### config.mk
export PLATFORM = ihp-sg13g2
export DESIGN_NAME = des_key_schedule
export DESIGN_NICKNAME = d
export VERILOG_FILES = /design/src/rtl/des_pkg.sv /design/src/rtl/des_pc2.sv /design/src/rtl/des_key_schedule.sv
export SDC_FILE = /design/constraint.sdc
export NUM_CORES = 1
export LEC_CHECK = 0
export ABC_CLOCK_PERIOD_IN_PS = 1600
export BUFFER_PORTS_ARGS = -buffer_cell sg13g2_buf_2
export CORE_MARGIN = 25
export CORE_UTILIZATION = 56
export CTS_BUF_LIST = sg13g2_buf_8
export DETAILED_ROUTE_END_ITERATION = 16
export PLACE_DENSITY_LB_ADDON = 0.12
export REMOVE_ABC_BUFFERS = 1
export SLEW_MARGIN = 20
export SYNTH_ARGS = -nofsm -noshare
export SYNTH_HDL_FRONTEND = slang
export SYNTH_HIERARCHICAL = 1
export SYNTH_SLANG_ARGS = --single-unit
### constraint.sdc
create_clock -name i_clk -period 1.6 [get_ports i_clk]
set_clock_uncertainty 0.05 [all_clocks]
set_input_delay 0.08 -clock i_clk [delete_from_list [all_inputs] [get_ports i_clk]]
set_output_delay 0.08 -clock i_clk [all_outputs]
set_load 0.01 [all_outputs]
### src/rtl/des_pkg.sv
// Shared DES constants: key-schedule permutation tables, rotate schedule and
// the key-schedule state encoding. Table entries use DES 1-based bit numbers.
package des_pkg;

    localparam int NUM_ROUNDS = 16;

    localparam int PC1 [56] = '{
        57, 49, 41, 33, 25, 17,  9,
         1, 58, 50, 42, 34, 26, 18,
        10,  2, 59, 51, 43, 35, 27,
        19, 11,  3, 60, 52, 44, 36,
        63, 55, 47, 39, 31, 23, 15,
         7, 62, 54, 46, 38, 30, 22,
        14,  6, 61, 53, 45, 37, 29,
        21, 13,  5, 28, 20, 12,  4
    };

    localparam int PC2 [48] = '{
        14, 17, 11, 24,  1,  5,
         3, 28, 15,  6, 21, 10,
        23, 19, 12,  4, 26,  8,
        16,  7, 27, 20, 13,  2,
        41, 52, 31, 37, 47, 55,
        30, 40, 51, 45, 33, 48,
        44, 49, 39, 56, 34, 53,
        46, 42, 50, 36, 29, 32
    };

    // Left-rotate amount applied to C and D to reach round 1..16.
    localparam logic [1:0] SHIFT [NUM_ROUNDS] = '{
        2'd1, 2'd1, 2'd2, 2'd2, 2'd2, 2'd2, 2'd2, 2'd2,
        2'd1, 2'd2, 2'd2, 2'd2, 2'd2, 2'd2, 2'd2, 2'd1
    };

    typedef enum logic {
        IDLE = 1'b0,
        EMIT = 1'b1
    } state_e;

endpackage

### src/rtl/des_pc2.sv
// DES Permuted Choice 2: compresses the 56-bit C/D pair to a 48-bit subkey.
// Bit 55 of i_cd is C bit 1; bit 47 of o_subkey is PC-2 output bit 1.
module des_pc2
    import des_pkg::*;
(
    input  logic [55:0] i_cd,
    output logic [47:0] o_subkey
);

    for (genvar g = 0; g < 48; g++) begin : g_pc2
        assign o_subkey[47-g] = i_cd[56-PC2[g]];
    end

    // DES bits 9,18,22,25,35,38,43,54 are dropped by PC-2.
    logic w_unused_dropped;
    assign w_unused_dropped = ^{i_cd[47], i_cd[38], i_cd[34], i_cd[31],
                                i_cd[21], i_cd[18], i_cd[13], i_cd[2]};

endmodule

### src/rtl/des_key_schedule.sv
// DES subkey generator: emits K1..K16 (or K16..K1) one per valid/ready
// transfer, holding each subkey until the downstream round logic accepts it.
module des_key_schedule
    import des_pkg::*;
(
    input  logic        i_clk,
    input  logic        i_rst_n,
    input  logic        i_start,
    input  logic        i_decrypt,
    input  logic [63:0] i_key_in,
    output logic        o_ready,
    output logic [47:0] o_subkey,
    output logic        o_subkey_valid,
    input  logic        i_subkey_ready,
    output logic [3:0]  o_round_idx,
    output logic        o_done
);

    state_e      r_state;
    logic [27:0] r_c;
    logic [27:0] r_d;
    logic [47:0] r_subkey;
    logic [3:0]  r_idx;
    logic        r_decrypt;
    logic        r_done;

    logic [55:0] w_pc1;
    logic [27:0] w_pc1_c;
    logic [27:0] w_pc1_d;
    logic        w_two;
    logic [27:0] w_c_rot;
    logic [27:0] w_d_rot;
    logic [27:0] w_c_next;
    logic [27:0] w_d_next;
    logic [47:0] w_subkey_next;
    logic        w_load;
    logic        w_xfer;

    for (genvar g = 0; g < 56; g++) begin : g_pc1
        assign w_pc1[55-g] = i_key_in[64-PC1[g]];
    end
    assign w_pc1_c = w_pc1[55:28];
    assign w_pc1_d = w_pc1[27:0];

    // Parity bits (DES bits 8,16,..,64) play no part in the schedule.
    logic w_unused_parity;
    assign w_unused_parity = ^{i_key_in[56], i_key_in[48], i_key_in[40], i_key_in[32],
                               i_key_in[24], i_key_in[16], i_key_in[8],  i_key_in[0]};

    // Encrypt moves C_i -> C_(i+1) by SHIFT of round i+1; decrypt undoes the
    // shift that produced the current round, walking back from C16 = C0.
    always_comb begin
        w_two = 1'b0;
        if (r_decrypt)
            w_two = (SHIFT[4'd15 - r_idx] == 2'd2);
        else
            w_two = (SHIFT[r_idx + 4'd1] == 2'd2);
    end

    always_comb begin
        w_c_rot = r_c;
        w_d_rot = r_d;
        case ({r_decrypt, w_two})
            2'b00: begin
                w_c_rot = {r_c[26:0], r_c[27]};
                w_d_rot = {r_d[26:0], r_d[27]};
            end
            2'b01: begin
                w_c_rot = {r_c[25:0], r_c[27:26]};
                w_d_rot = {r_d[25:0], r_d[27:26]};
            end
            2'b10: begin
                w_c_rot = {r_c[0], r_c[27:1]};
                w_d_rot = {r_d[0], r_d[27:1]};
            end
            default: begin
                w_c_rot = {r_c[1:0], r_c[27:2]};
                w_d_rot = {r_d[1:0], r_d[27:2]};
            end
        endcase
    end

    assign w_load = (r_state == IDLE) && i_start;
    assign w_xfer = (r_state == EMIT) && i_subkey_ready;

    always_comb begin
        w_c_next = w_c_rot;
        w_d_next = w_d_rot;
        if (r_state == IDLE) begin
            if (i_decrypt) begin
                w_c_next = w_pc1_c;
                w_d_next = w_pc1_d;
            end else begin
                w_c_next = {w_pc1_c[26:0], w_pc1_c[27]};
                w_d_next = {w_pc1_d[26:0], w_pc1_d[27]};
            end
        end
    end

    des_pc2 u_pc2 (
        .i_cd     ({w_c_next, w_d_next}),
        .o_subkey (w_subkey_next)
    );

    always_ff @(posedge i_clk) begin
        if (!i_rst_n) begin
            r_state   <= IDLE;
            r_c       <= '0;
            r_d       <= '0;
            r_subkey  <= '0;
            r_idx     <= '0;
            r_decrypt <= 1'b0;
            r_done    <= 1'b0;
        end else begin
            r_done <= 1'b0;
            if (w_load) begin
                r_state   <= EMIT;
                r_decrypt <= i_decrypt;
                r_c       <= w_c_next;
                r_d       <= w_d_next;
                r_subkey  <= w_subkey_next;
                r_idx     <= '0;
            end else if (w_xfer) begin
                if (r_idx == 4'(NUM_ROUNDS - 1)) begin
                    r_state <= IDLE;
                    r_done  <= 1'b1;
                end else begin
                    r_idx    <= r_idx + 4'd1;
                    r_c      <= w_c_next;
                    r_d      <= w_d_next;
                    r_subkey <= w_subkey_next;
                end
            end
        end
    end

    assign o_ready        = (r_state == IDLE);
    assign o_subkey_valid = (r_state == EMIT);
    assign o_subkey       = r_subkey;
    assign o_round_idx    = r_idx;
    assign o_done         = r_done;

endmodule

[After elaboration in Yosys (flattened, before gate mapping)]
Memories as Yosys holds them, arrays and structs flattened.
Cells that the tools add are included.
Storage, ports and cells
  flip-flop bits (word level): 111
  ROM bits: 64
  input bits: 69
  output and inout bits: 55
  logic and storage cells: 59
  memories kept: 2
Cells by class
  $add $sub $neg: 2
  order comparisons: 2
  eq/ne operators: 6
  mux-type cells: 24
  bitwise logic cells: 6
  reductions and logical operators: 10
Memory list
  (name not given): depth 16, bits a word 2, rd ports 1, clocked after Yosys merged registers in 0, wr ports 0, line des_key_schedule.sv:55  | w_two = (SHIFT[4'd15 - r_idx] == 2'd2);
  (name not given): depth 16, bits a word 2, rd ports 1, clocked after Yosys merged registers in 0, wr ports 0, line des_key_schedule.sv:57  | w_two = (SHIFT[r_idx + 4'd1] == 2'd2);
Operators by type and width (number)
  two-way mux 28 bit: 10
  one-hot mux 28 bit (3 select lines): 2
  two-way mux 48 bit: 3
  greater-or-equal comparator 5 bit (second input constant): 2
  NOT 4 -> 5 bit: 2
  two-way mux 2 bit: 4
  == test 2 bit (second input constant): 3
  AND reduction 2 bit: 3
  two-way mux 1 bit: 5
  adder 4 x 1 -> 4 bit (second input constant): 1
  == test 4 bit (second input constant): 1
  NOT 1 bit: 4
  nonzero test 2 bit: 2
  subtractor 4 bit (first input constant): 1
  OR reduction 3 bit: 1
  == test 2 x 1 -> 1 bit (second input constant): 1
  logical AND 1 bit: 2
  logical NOT 2 bit: 1
  inequality test 2 bit (second input constant): 1
  OR reduction 2 bit: 1

[Logic depth before layout (Yosys ltp)]
Gate-level depths: netlist of the first run.
  depth in word-level cells: 13
  mapped depth: 10
  depth with buffers taken out: 6

[By module]
The synthesis of the first run kept the hierarchy.
By module, submodules not included
  des_key_schedule: instances 1, cells an instance 945, area an instance 15057.7 um2, seq. area each 5437.8 um2
  des_pc2: instances 1, cells an instance 48, area an instance 348.4 um2, seq. area each 0.0 um2

[Worst setup path after synthesis of the first run]
Ideal clock, no wire load.
  kind: register to register
  start point: register r_idx[1] (netlist: o_round_idx[1])
  end point: register r_subkey[1] (netlist: o_subkey[1])
  library setup time: 0.117 ns
  arrival: 1.182 ns
  data required time: 1.433 ns
  slack: 0.251 ns
  stages on the path, launching flop included: 11
  buffers on the path: 4
  period minus slack after synthesis: 1.349 ns
  cells stage by stage: dfrbpq_1 > buf_8 > nor4_2 > a21o_1 > buf_4 > buf_8 > mux2_1 > a21oi_1 > buf_1 > mux2_1 > and2_1
On the way
  cells in the longest elaborated chain, start to end: 13
  elaborated cells between the ends (all ways): 24
  classes of those cells: add/sub: 2; eq/ne: 6; mux: 10; bitwise: 2; reduce/logical: 2; memory: 2
RTL lines
  start: declaration: line des_key_schedule.sv:23  | logic [3:0] r_idx;
  start signal: assignment: line des_key_schedule.sv:128  | r_idx <= r_idx + 4'd1;
  adder 4 x 1 -> 4 bit or subtractor 4 bit (tied branches): line des_key_schedule.sv:57, des_key_schedule.sv:55
  NOT 4 -> 5 bit, on equally long branches: line des_key_schedule.sv:57, des_key_schedule.sv:55
  memory read (16 x 2 bit), on equally long branches
  two-way mux 2 bit, on equally long branches (2 in a row): line des_key_schedule.sv:57, des_key_schedule.sv:55
  == test 2 bit, on equally long branches: line des_key_schedule.sv:57, des_key_schedule.sv:55
  two-way mux 1 bit *: line des_key_schedule.sv:54  | if (r_decrypt)
  == test 2 bit, or another cell as far along: line des_key_schedule.sv:63  | case ({r_decrypt, w_two})
  one-hot mux 28 bit (3 select lines) *: line des_key_schedule.sv:63
  two-way mux 28 bit *: line des_key_schedule.sv:89  | if (r_state == IDLE) begin
  net w_d_next[27]: line des_key_schedule.sv:34  | logic [27:0] w_d_next;
  two-way mux 48 bit: line des_key_schedule.sv:124  | if (r_idx == 4'(NUM_ROUNDS - 1)) begin
  two-way mux 48 bit: line des_key_schedule.sv:123  | end else if (w_xfer) begin
  two-way mux 48 bit *: line des_key_schedule.sv:116  | if (w_load) begin
  end signal: assignment: line des_key_schedule.sv:121  | r_subkey <= w_subkey_next;
  end signal: assignment: line des_key_schedule.sv:131  | r_subkey <= w_subkey_next;
  end: declaration: line des_key_schedule.sv:22  | logic [47:0] r_subkey;
Mark *: on every way through the listed nets, which the timed path passes. The rest lies on a longest branch. The select of a mux whose other input is x is not followed.
A chain may end at the register's enable or synchronous reset.

[Final worst setup path of the first run]
  start point: register r_idx[3] (netlist: o_round_idx[3])
  end point: register r_subkey[25] (netlist: o_subkey[25])
On the way
  cells in the longest elaborated chain, start to end: 13
  elaborated cells between the ends (all ways): 24
  classes of those cells: add/sub: 2; eq/ne: 6; mux: 10; bitwise: 2; reduce/logical: 2; memory: 2
RTL lines
  adder 4 x 1 -> 4 bit or subtractor 4 bit (tied branches): line des_key_schedule.sv:57, des_key_schedule.sv:55
  NOT 4 -> 5 bit, on equally long branches: line des_key_schedule.sv:57, des_key_schedule.sv:55
  memory read (16 x 2 bit), on equally long branches
  two-way mux 2 bit, on equally long branches (2 in a row): line des_key_schedule.sv:57, des_key_schedule.sv:55
  == test 2 bit, on equally long branches: line des_key_schedule.sv:57, des_key_schedule.sv:55
  two-way mux 1 bit *: line des_key_schedule.sv:54
  == test 2 bit, or another cell as far along: line des_key_schedule.sv:63
  one-hot mux 28 bit (3 select lines) *: line des_key_schedule.sv:63
  two-way mux 28 bit *: line des_key_schedule.sv:89
  net w_c_next[15]: line des_key_schedule.sv:33  | logic [27:0] w_c_next;
  two-way mux 48 bit: line des_key_schedule.sv:124
  two-way mux 48 bit: line des_key_schedule.sv:123
  two-way mux 48 bit *: line des_key_schedule.sv:116
Marked as above.

==> run metrics, run 1 <==
status=complete, but fails checks; failing checks=max-fanout violations; Non-Filler Instances=1219; pre-CTS setup slack=0.0492 ns; Final Setup Violations=0; Vias=6929; Final TNS setup=0 ns; post-route design area=0.0173 mm2; Port Buffers=115; PD cells=409 mW/mm2; core area=0.0268 mm2; number of fill cells=1418; WP data arrival=1.57 ns; share of cells above drive strength 1=0.148; Die Y=215 um; Critical Path RT=1.67 ns; total length of routed wires=29500 um; Final ANT Viol Nets=0; VDD IR max=20.4 mV; measured slew at the worst slew-check pin=0.345 ns; # clock sinks=111; total power draw=7.07 mW; yosys warns=4; Post-DP Area=0.0169 mm2; starting density of the core=0.571; Fin. Hold Viols=0; Top Ports=124; vias in the first global route=7175; drt via density=5.68; first-pass GRT wire length=46100 um; tapcells inserted=0; path category of the worst min-delay check=in2reg; Syn-to-layout area delta=13.1%; Root Buffer=buf_8; initial detailed-routing violation count=352; fin crit share=0.932; WL Metal2=16500 um; Post-Synthesis Cell Area=0.0153 mm2; Max Freq=671 MHz; Worst setup SP type=flop; max-fanout violation count=1; Metal4 wire len=837 um; Crit. End Element=flop; global route overflow=0; worst setup margin=0.109 ns; fin crit period=1.49 ns; gpl congestion=0.515; max_cap viols=0; Worst slew margin=0.863; largest net degree at the start of global routing=17; Clock Pin Slew Worst Setup and Hold Paths=0.03 ns; Skew-Pair Late Insertion Delay=0.24 ns; worst-path maximum fanout=7; max-slew violation count=0; DIE WIDTH=215 um; post-synthesis cell count=977; Post-route DRC=0; Final HPWL DP=23900 um; initial antenna violation count=0; Final #Nets=1289; syn_area_per_cell=15.6 um2; TritonCTS clock tree=done; CTS max path bufs=2; die area=0.0463 mm2; Leak=681 nW; Tot GR Track Use=0.0854; drt pass-1 iters=5; top routing layer in use=Metal4; critical path type=reg2reg; total CTS buffers=17; drt wl/cell=24.2 um; Metal3 wire length=12200 um; row cnt=43; Antenna diodes=0; number of H-tree levels=4; # placed instances=1201
-- critical path, cell delays in order (launching register included) --
cell	delay, ns
dfrbpq_1	0.23
nor4_2	0.17
a21o_1	0.16
buf_16	0.10
buf_8	0.08
buf_2	0.11
mux2_1	0.19
a21oi_1	0.09
mux2_1	0.11
and2_1	0.08
-- what timing repair did --
action / 4_1_cts / 5_1_grt
endpoints found under the setup margin: 0 / 46
hold buffers: 0 / 0
resized for setup: 0 / 9
setup buffers: 0 / 0
-- metal layers --
layer	vias to the layer above	track usage
Metal5	-	0
Metal4	0	0.00210
Metal3	136	0.130
Metal2	3028	0.220
Metal1	3765	-
-- sequential cells by signal, summed over array words and instances (netlist names) --
register / count
o_subkey_valid: 1
r_decrypt: 1
o_subkey: 48
r_d: 28
o_round_idx: 4
r_c: 28
o_done: 1
-- power breakdown --
| group | switching (mW) | total (mW) | internal [mW] |
|---|---|---|---|
| Clock | 0.670 | 1.45 | 0.777 |
| Combinational | 0.667 | 1.44 | 0.773 |
| Sequential | 0.128 | 4.18 | 4.06 |
| Total | 1.46 | 7.07 | 5.61 |
-- through the flow --
stage / utilization / hold slack, ns
5_1_grt: 0.646 / 0.00884
6_report: 0.646 / 0.0226
3_5_place_dp: 0.630 / 0.260
2_1_floorplan: - / 0.117
4_1_cts: 0.645 / 0.0127
3_3_place_gp: 0.630 / 0.254
-- worst paths after layout --
path | startpoint | endpoint | slack (ns) | depth (start not counted)
worst max-delay path | o_round_idx[3] | o_subkey[25] | 0.11 | 9
worst min-delay path | i_rst_n | o_subkey[7] | 0.02 | 2
worst max register to register | o_round_idx[3] | o_subkey[25] | 0.11 | 9
worst min register to register | o_round_idx[3] | o_round_idx[3] | 0.31 | 2
-- final cells by class --
cell class                 instances  area (um2)  share of cell area
timing repair buffer             246        2240               0.130
tie                              111         806              0.0466
clock buffer                      17         401              0.0232
clock inverter                     1        5.44            0.000315
sequential                       111        5440               0.315
multi-input combinational        731        8380               0.485
inverter                           2        10.9            0.000630
-- layout by cell type (no fill, tap or decap), types with 2 or more instances in the layout --
| master | n |
|---|---|
| mux2_1 | 222 |
| o21ai_1 | 160 |
| buf_2 | 148 |
| nand2_1 | 124 |
| dfrbpq_1 | 111 |
| tiehi | 111 |
| buf_1 | 85 |
| and2_1 | 57 |
| nand2b_1 | 55 |
| a21oi_1 | 53 |
| nor2_1 | 46 |
| buf_8 | 24 |
| buf_4 | 5 |
| inv_1 | 3 |
| and3_1 | 2 |
| nor3_1 | 2 |
| nor2b_1 | 2 |
Note: power is estimated with default switching activity, not from simulation.
==> inputs of run 2 (changes only) <==
- ABC_CLOCK_PERIOD_IN_PS: 1600 -> 1800
- clock period: 1.6 -> 1.8 ns (I/O delays scaled with it)
==> run 2 against run 1 <==
Against the previous run: the run still ends with max-fanout violations unresolved; total power decreased by 11%; sequential cell count unchanged; clock power decreased by 11%; largest cell class unchanged; largest power group unchanged.
==> run metrics, run 2 (synthesis gave the netlist of run 1 again) <==
status=complete, but fails checks; failing checks=max-fanout violations; CTS max path bufs=2 (unchanged); first-pass GRT wire length=45600 um (-1.1%); global route overflow=0 (unchanged); total CTS buffers=17 (unchanged); fin crit period=1.62 ns (+0.130 ns); measured slew at the worst slew-check pin=0.365 ns (+0.0201 ns); PD cells=365 mW/mm2 (-11%); Critical Path RT=1.87 ns (+0.20 ns); Root Buffer=buf_8; max reg flops=48 (unchanged); vias in the first global route=7069 (-1.5%); Port Buffers=115 (unchanged); path category of the worst min-delay check=in2reg; Crit. End Element=flop; die area=0.0463 mm2 (unchanged); core area=0.0268 mm2 (unchanged); Final #Nets=1285 (-0.31%); Worst slew margin=0.855 (-0.00804); DIE WIDTH=215 um (unchanged); WP data arrival=1.69 ns (+0.12 ns); initial antenna violation count=0 (unchanged); critical path type=reg2reg; Util after Layout=0.643 (-0.00305); Leak=682 nW (+0.17%); share of cells above drive strength 1=0.133 (-0.0152); total length of routed wires=29000 um (-1.8%); tapcells inserted=0 (unchanged); Max Freq=617 MHz (-8.0%); fin crit share=0.901 (-0.0312); max-slew violation count=0 (unchanged); drt via density=5.58 (-1.8%); crit-path cells=nor4_2 -> a21o_1 -> buf_8 -> buf_2 -> mux2_1 -> a21oi_1 -> mux2_1 -> and2_1; VDD IR max=5.49 mV (-73%); initial detailed-routing violation count=320 (-9.1%); most frequent cells in the layout=mux2_1, o21ai_1, buf_2, nand2_1; Skew-Pair Late Insertion Delay=0.24 ns (about the same); CP max stage delay=0.23 ns (about the same); PostCTS Resize Cnt=0 (unchanged); Worst setup SP type=flop; TritonCTS clock tree=done; row cnt=43 (unchanged); drt wl/cell=23.9 um (-1.5%); gpl congestion=0.507 (-1.6%); RSZ-0062 raised after global routing=no; Top Ports=124 (unchanged); starting density of the core=0.571 (unchanged); most common cell after layout, fill and taps aside=mux2_1; Post-route DRC=0 (unchanged); Antenna diodes=0 (unchanged); drt pass-1 iters=4 (-1); max-fanout violation count=1 (unchanged); # clock sinks=111 (unchanged); Fin. Hold Viols=0 (unchanged); Final Setup Violations=0 (unchanged); post-CTS setup buffers=0 (unchanged); Final ANT Viol Nets=0 (unchanged); Vias=6784 (-2.1%); Clock Pin Slew Worst Setup and Hold Paths=0.03 ns (about the same); largest net degree at the start of global routing=17 (unchanged); Final TNS setup=0 ns (unchanged); Syn-to-layout area delta=12.6%; total power draw=6.28 mW (-11%); worst-path maximum fanout=8 (+1); max_cap viols=0 (unchanged); Slowest cell on crit path=dfrbpq_1; Critical Path Most Common Cell=mux2_1; number of H-tree levels=4 (unchanged); Tot GR Track Use=0.0843 (-0.00114); Final HPWL DP=23500 um (-1.8%); Die Y=215 um (unchanged)
==> run 2: cell type report <==
type                            instances  area (um2)
Clock buffer                           17         401
Fill cell                            1453        9560
Sequential cell                       111        5440
Clock inverter                          1        5.44
Inverter                                2        10.9
Timing Repair Buffer                  242        2160
Multi-Input combinational cell        731        8380
Tie cell                              111         806
==> run 2: per-stage QoR <==
step / hold WS [ns] / instances / setup WS (ns) / area [um2]
6_report: 0.0375 / 1215 / 0.179 / 17200
2_1_floorplan: 0.127 / 955 / -3.79 / 14600
3_3_place_gp: 0.261 / 1196 / 0.227 / 16800
5_1_grt: 0.00419 / 1215 / 0.0606 / 17200
3_5_place_dp: 0.264 / 1196 / 0.199 / 16800
4_1_cts: 0.0104 / 1215 / 0.179 / 17200
==> run 2: per-layer routing <==
metal / wire length (um) / track usage / share of wire / vias up
Metal3: 11900 / 0.126 / 0.41 / 113
Metal1: - / - / - / 3748
Metal2: 16400 / 0.221 / 0.56 / 2920
Metal4: 680 / 0 / 0.023 / 3
Metal5: 5 / 0 / 0.00017 / -
==> run 2: worst paths after layout <==
check / start / endpoint / slack (ns) / cells after the start
hold reg to reg: o_round_idx[3] / o_round_idx[3] / 0.31 / 2
hold / removal: i_rst_n / o_subkey[1] / 0.04 / 2
setup reg to reg: o_round_idx[0] / o_subkey[43] / 0.18 / 8
setup / recovery: o_round_idx[0] / o_subkey[43] / 0.18 / 8
==> run 2: report_power, final <==
group | switching [mW] | internal (mW)
sequential | 0.115 | 3.60
combinational | 0.584 | 0.683
clock | 0.596 | 0.691
total | 1.30 | 4.98
==> run 2: critical path, delay by kind of cell (launching register included) <==
kind | cells | cell delay [ns]
buffers and inverters | 2 | 0.27
AOI/OAI and AO/OA | 2 | 0.36
muxes | 2 | 0.33
and+or+nand+nor | 2 | 0.25
DFF | 1 | 0.23
==> run 2: what timing repair did <==
action | CTS | global route
hold buffers | 1 | 0
endpoints found under the setup margin | 0 | 0
endpoints found under the hold margin | 1 | 0
==> inputs of run 3 (changes only) <==
- CORE_ASPECT_RATIO: default -> 1.4
==> run 3 against run 2 <==
Against the previous run: the run still ends with max-fanout violations unresolved; final cell count about the same; routed wire length up 2.8%; first-iteration DRC count up 38%; combinational power about the same; largest power group unchanged; register-to-register slack about the same; critical path depth unchanged; sequential share of layout area about the same; clock-buffer cell count unchanged; cell area down 0.15%; critical endpoint is now o_subkey[25]; global-route usage up 0.11 points; total power up 0.21%; highest routed layer is now Metal4; sequential cell count unchanged.
==> run metrics, run 3 (synthesis gave the netlist of run 1 again) <==
Post-route DRC=0 (unchanged); Worst setup SP type=flop; Critical Path RT=1.87 ns (about the same); tapcells inserted=0 (unchanged); grt Metal2 use=0.236 (+0.0144); CTS max path bufs=2 (unchanged); PD cells=366 mW/mm2 (+0.36%); failing checks=max-fanout violations; Vias=6910 (+1.9%); Tot GR Track Use=0.0853 (+0.00107); initial detailed-routing violation count=443 (+38%); drt via density=5.68 (+1.8%); hold path cells=3 (+1); global route overflow=0 (unchanged); row cnt=51 (+19%); Slowest cell on crit path=a21o_1; Crit. End Element=flop; RSZ-0062 raised after global routing=no; TritonCTS clock tree=done; max-slew violation count=0 (unchanged); first-pass GRT wire length=46600 um (+2.2%); hold_sp=i_subkey_ready; Final ANT Viol Nets=0 (unchanged); drt pass-1 iters=4 (unchanged); starting density of the core=0.571 (about the same); path category of the worst min-delay check=in2reg; Port Buffers=115 (unchanged); WL Metal2=17400 um (+6.6%); Root Buffer=buf_8; Fin. Hold Viols=0 (unchanged); Final #Nets=1286 (+0.078%); Max Freq=616 MHz (-0.13%); DIE WIDTH=190 um (-12%); Die Y=245 um (+14%); max-fanout violation count=1 (unchanged); Util after Layout=0.642 (about the same); crit-path cells=nor4_2 -> a21o_1 -> buf_2 -> buf_8 -> mux2_1 -> a21oi_1 -> mux2_1 -> and2_1; max_cap viols=0 (unchanged); Reg2Reg Depth=8 (unchanged); CP max stage delay=0.28 ns (+0.05 ns); VDD IR max=5.62 mV (+2.3%); total power draw=6.29 mW (+0.21%); vias in the first global route=6975 (-1.3%); GRT Max-Usage Layer=Metal2; Leak=679 nW (-0.48%); total CTS buffers=17 (unchanged); Worst R2R End=o_subkey[25]; Final Setup Violations=0 (unchanged); Hold WS=0.0911 ns (+0.0537 ns); Critical Path Most Common Cell=mux2_1; # clock sinks=111 (unchanged); Final HPWL DP=24300 um (+3.4%); most frequent cells in the layout=mux2_1, o21ai_1, buf_2, nand2_1; fin crit share=0.902 (+0.00119); fin crit period=1.62 ns (+0.00214 ns); Metal4 wire len=866 um (+27%); hold endpoint=o_done; initial antenna violation count=0 (unchanged); WP data arrival=1.69 ns (about the same); max reg flops=48 (unchanged); share of cells above drive strength 1=0.133 (+0.000713); measured slew at the worst slew-check pin=0.388 ns (+0.0230 ns); reg2reg setup slack=0.18 ns (about the same); drt wl/cell=24.5 um (+2.8%); Post-DP Area=0.0167 mm2 (-0.25%); status=complete, but fails checks; Skew-Pair Late Insertion Delay=0.24 ns (about the same); Clock Pin Slew Worst Setup and Hold Paths=0.03 ns (about the same); number of H-tree levels=4 (unchanged); GRT Metal4 Usage=0.00170 (+0.00170); largest net degree at the start of global routing=17 (unchanged); Antenna diodes=0 (unchanged); core area=0.0267 mm2 (about the same); critical path type=reg2reg; Top Ports=124 (unchanged); Metal3 wire length=11500 um (-3.7%); worst-path maximum fanout=8 (unchanged); gpl congestion=0.506 (-0.22%); most common cell after layout, fill and taps aside=mux2_1; GRT Metal3 Usage=0.117 (-0.00902); Worst slew margin=0.845 (-0.00918); post-route design area=0.0172 mm2 (-0.15%); Syn-to-layout area delta=12.4%; total length of routed wires=29800 um (+2.8%); RR Startpoint=o_round_idx[0]; die area=0.0465 mm2 (+0.51%); Non-Filler Instances=1216 (+0.082%); # placed instances=1196 (unchanged); number of fill cells=1456 (+0.21%)
-- run 3: power breakdown --
group	internal, mW	switching (mW)	total (mW)
Combinational	0.678	0.592	1.27
Clock	0.691	0.608	1.30
Sequential	3.60	0.115	3.72
Total	4.97	1.31	6.29
-- run 3: worst max path at each step --
| stage | from | endpoint | depth (start not counted) |
|---|---|---|---|
| global route | o_round_idx[0] | o_subkey[47] | 8 |
| CTS | o_round_idx[0] | o_subkey[25] | 8 |
| global placement | o_round_idx[3] | o_subkey[47] | 8 |
| detailed placement | o_round_idx[0] | o_subkey[45] | 8 |
| floorplan | o_subkey_valid | r_c[10] | 4 |
| finish | o_round_idx[0] | o_subkey[25] | 8 |
-- run 3: final cells by class --
| class | instances | area, um2 | share of cell area |
|---|---|---|---|
| repair buffers | 243 | 2140 | 0.124 |
| clock inverters | 1 | 5.44 | 0.000317 |
| inverters | 2 | 10.9 | 0.000634 |
| tie cells | 111 | 806 | 0.0469 |
| multi-input cells | 731 | 8380 | 0.488 |
| flip-flops and latches | 111 | 5440 | 0.317 |
| clock buffers | 17 | 401 | 0.0233 |
-- run 3: per-stage QoR --
step | setup WS [ns] | setup TNS, ns
floorplan | -3.79 | -306.31
global route | 0.0384 | 0
global placement | 0.180 | 0
detailed placement | 0.158 | 0
finish | 0.176 | 0
CTS | 0.164 | 0
-- run 3: metal layers --
metal / vias up / share of wire
Metal5: - / 0
Metal4: 0 / 0.029
Metal3: 142 / 0.39
Metal2: 3012 / 0.59
Metal1: 3756 / -
-- run 3: repair_timing --
item	CTS	global route
setup buffers	0	0
resized for setup	0	0
endpoints found under the hold margin	1	1
hold buffers	1	1
-- run 3: worst max-delay path, delay by kind of cell, from the launching register on --
kind,cells,cell delay [ns]
buffers and inverters,2,0.32
flip-flops,1,0.24
AO/OA/AOI/OAI,2,0.36
multiplexers,2,0.27
AND/OR/NAND/NOR,2,0.25
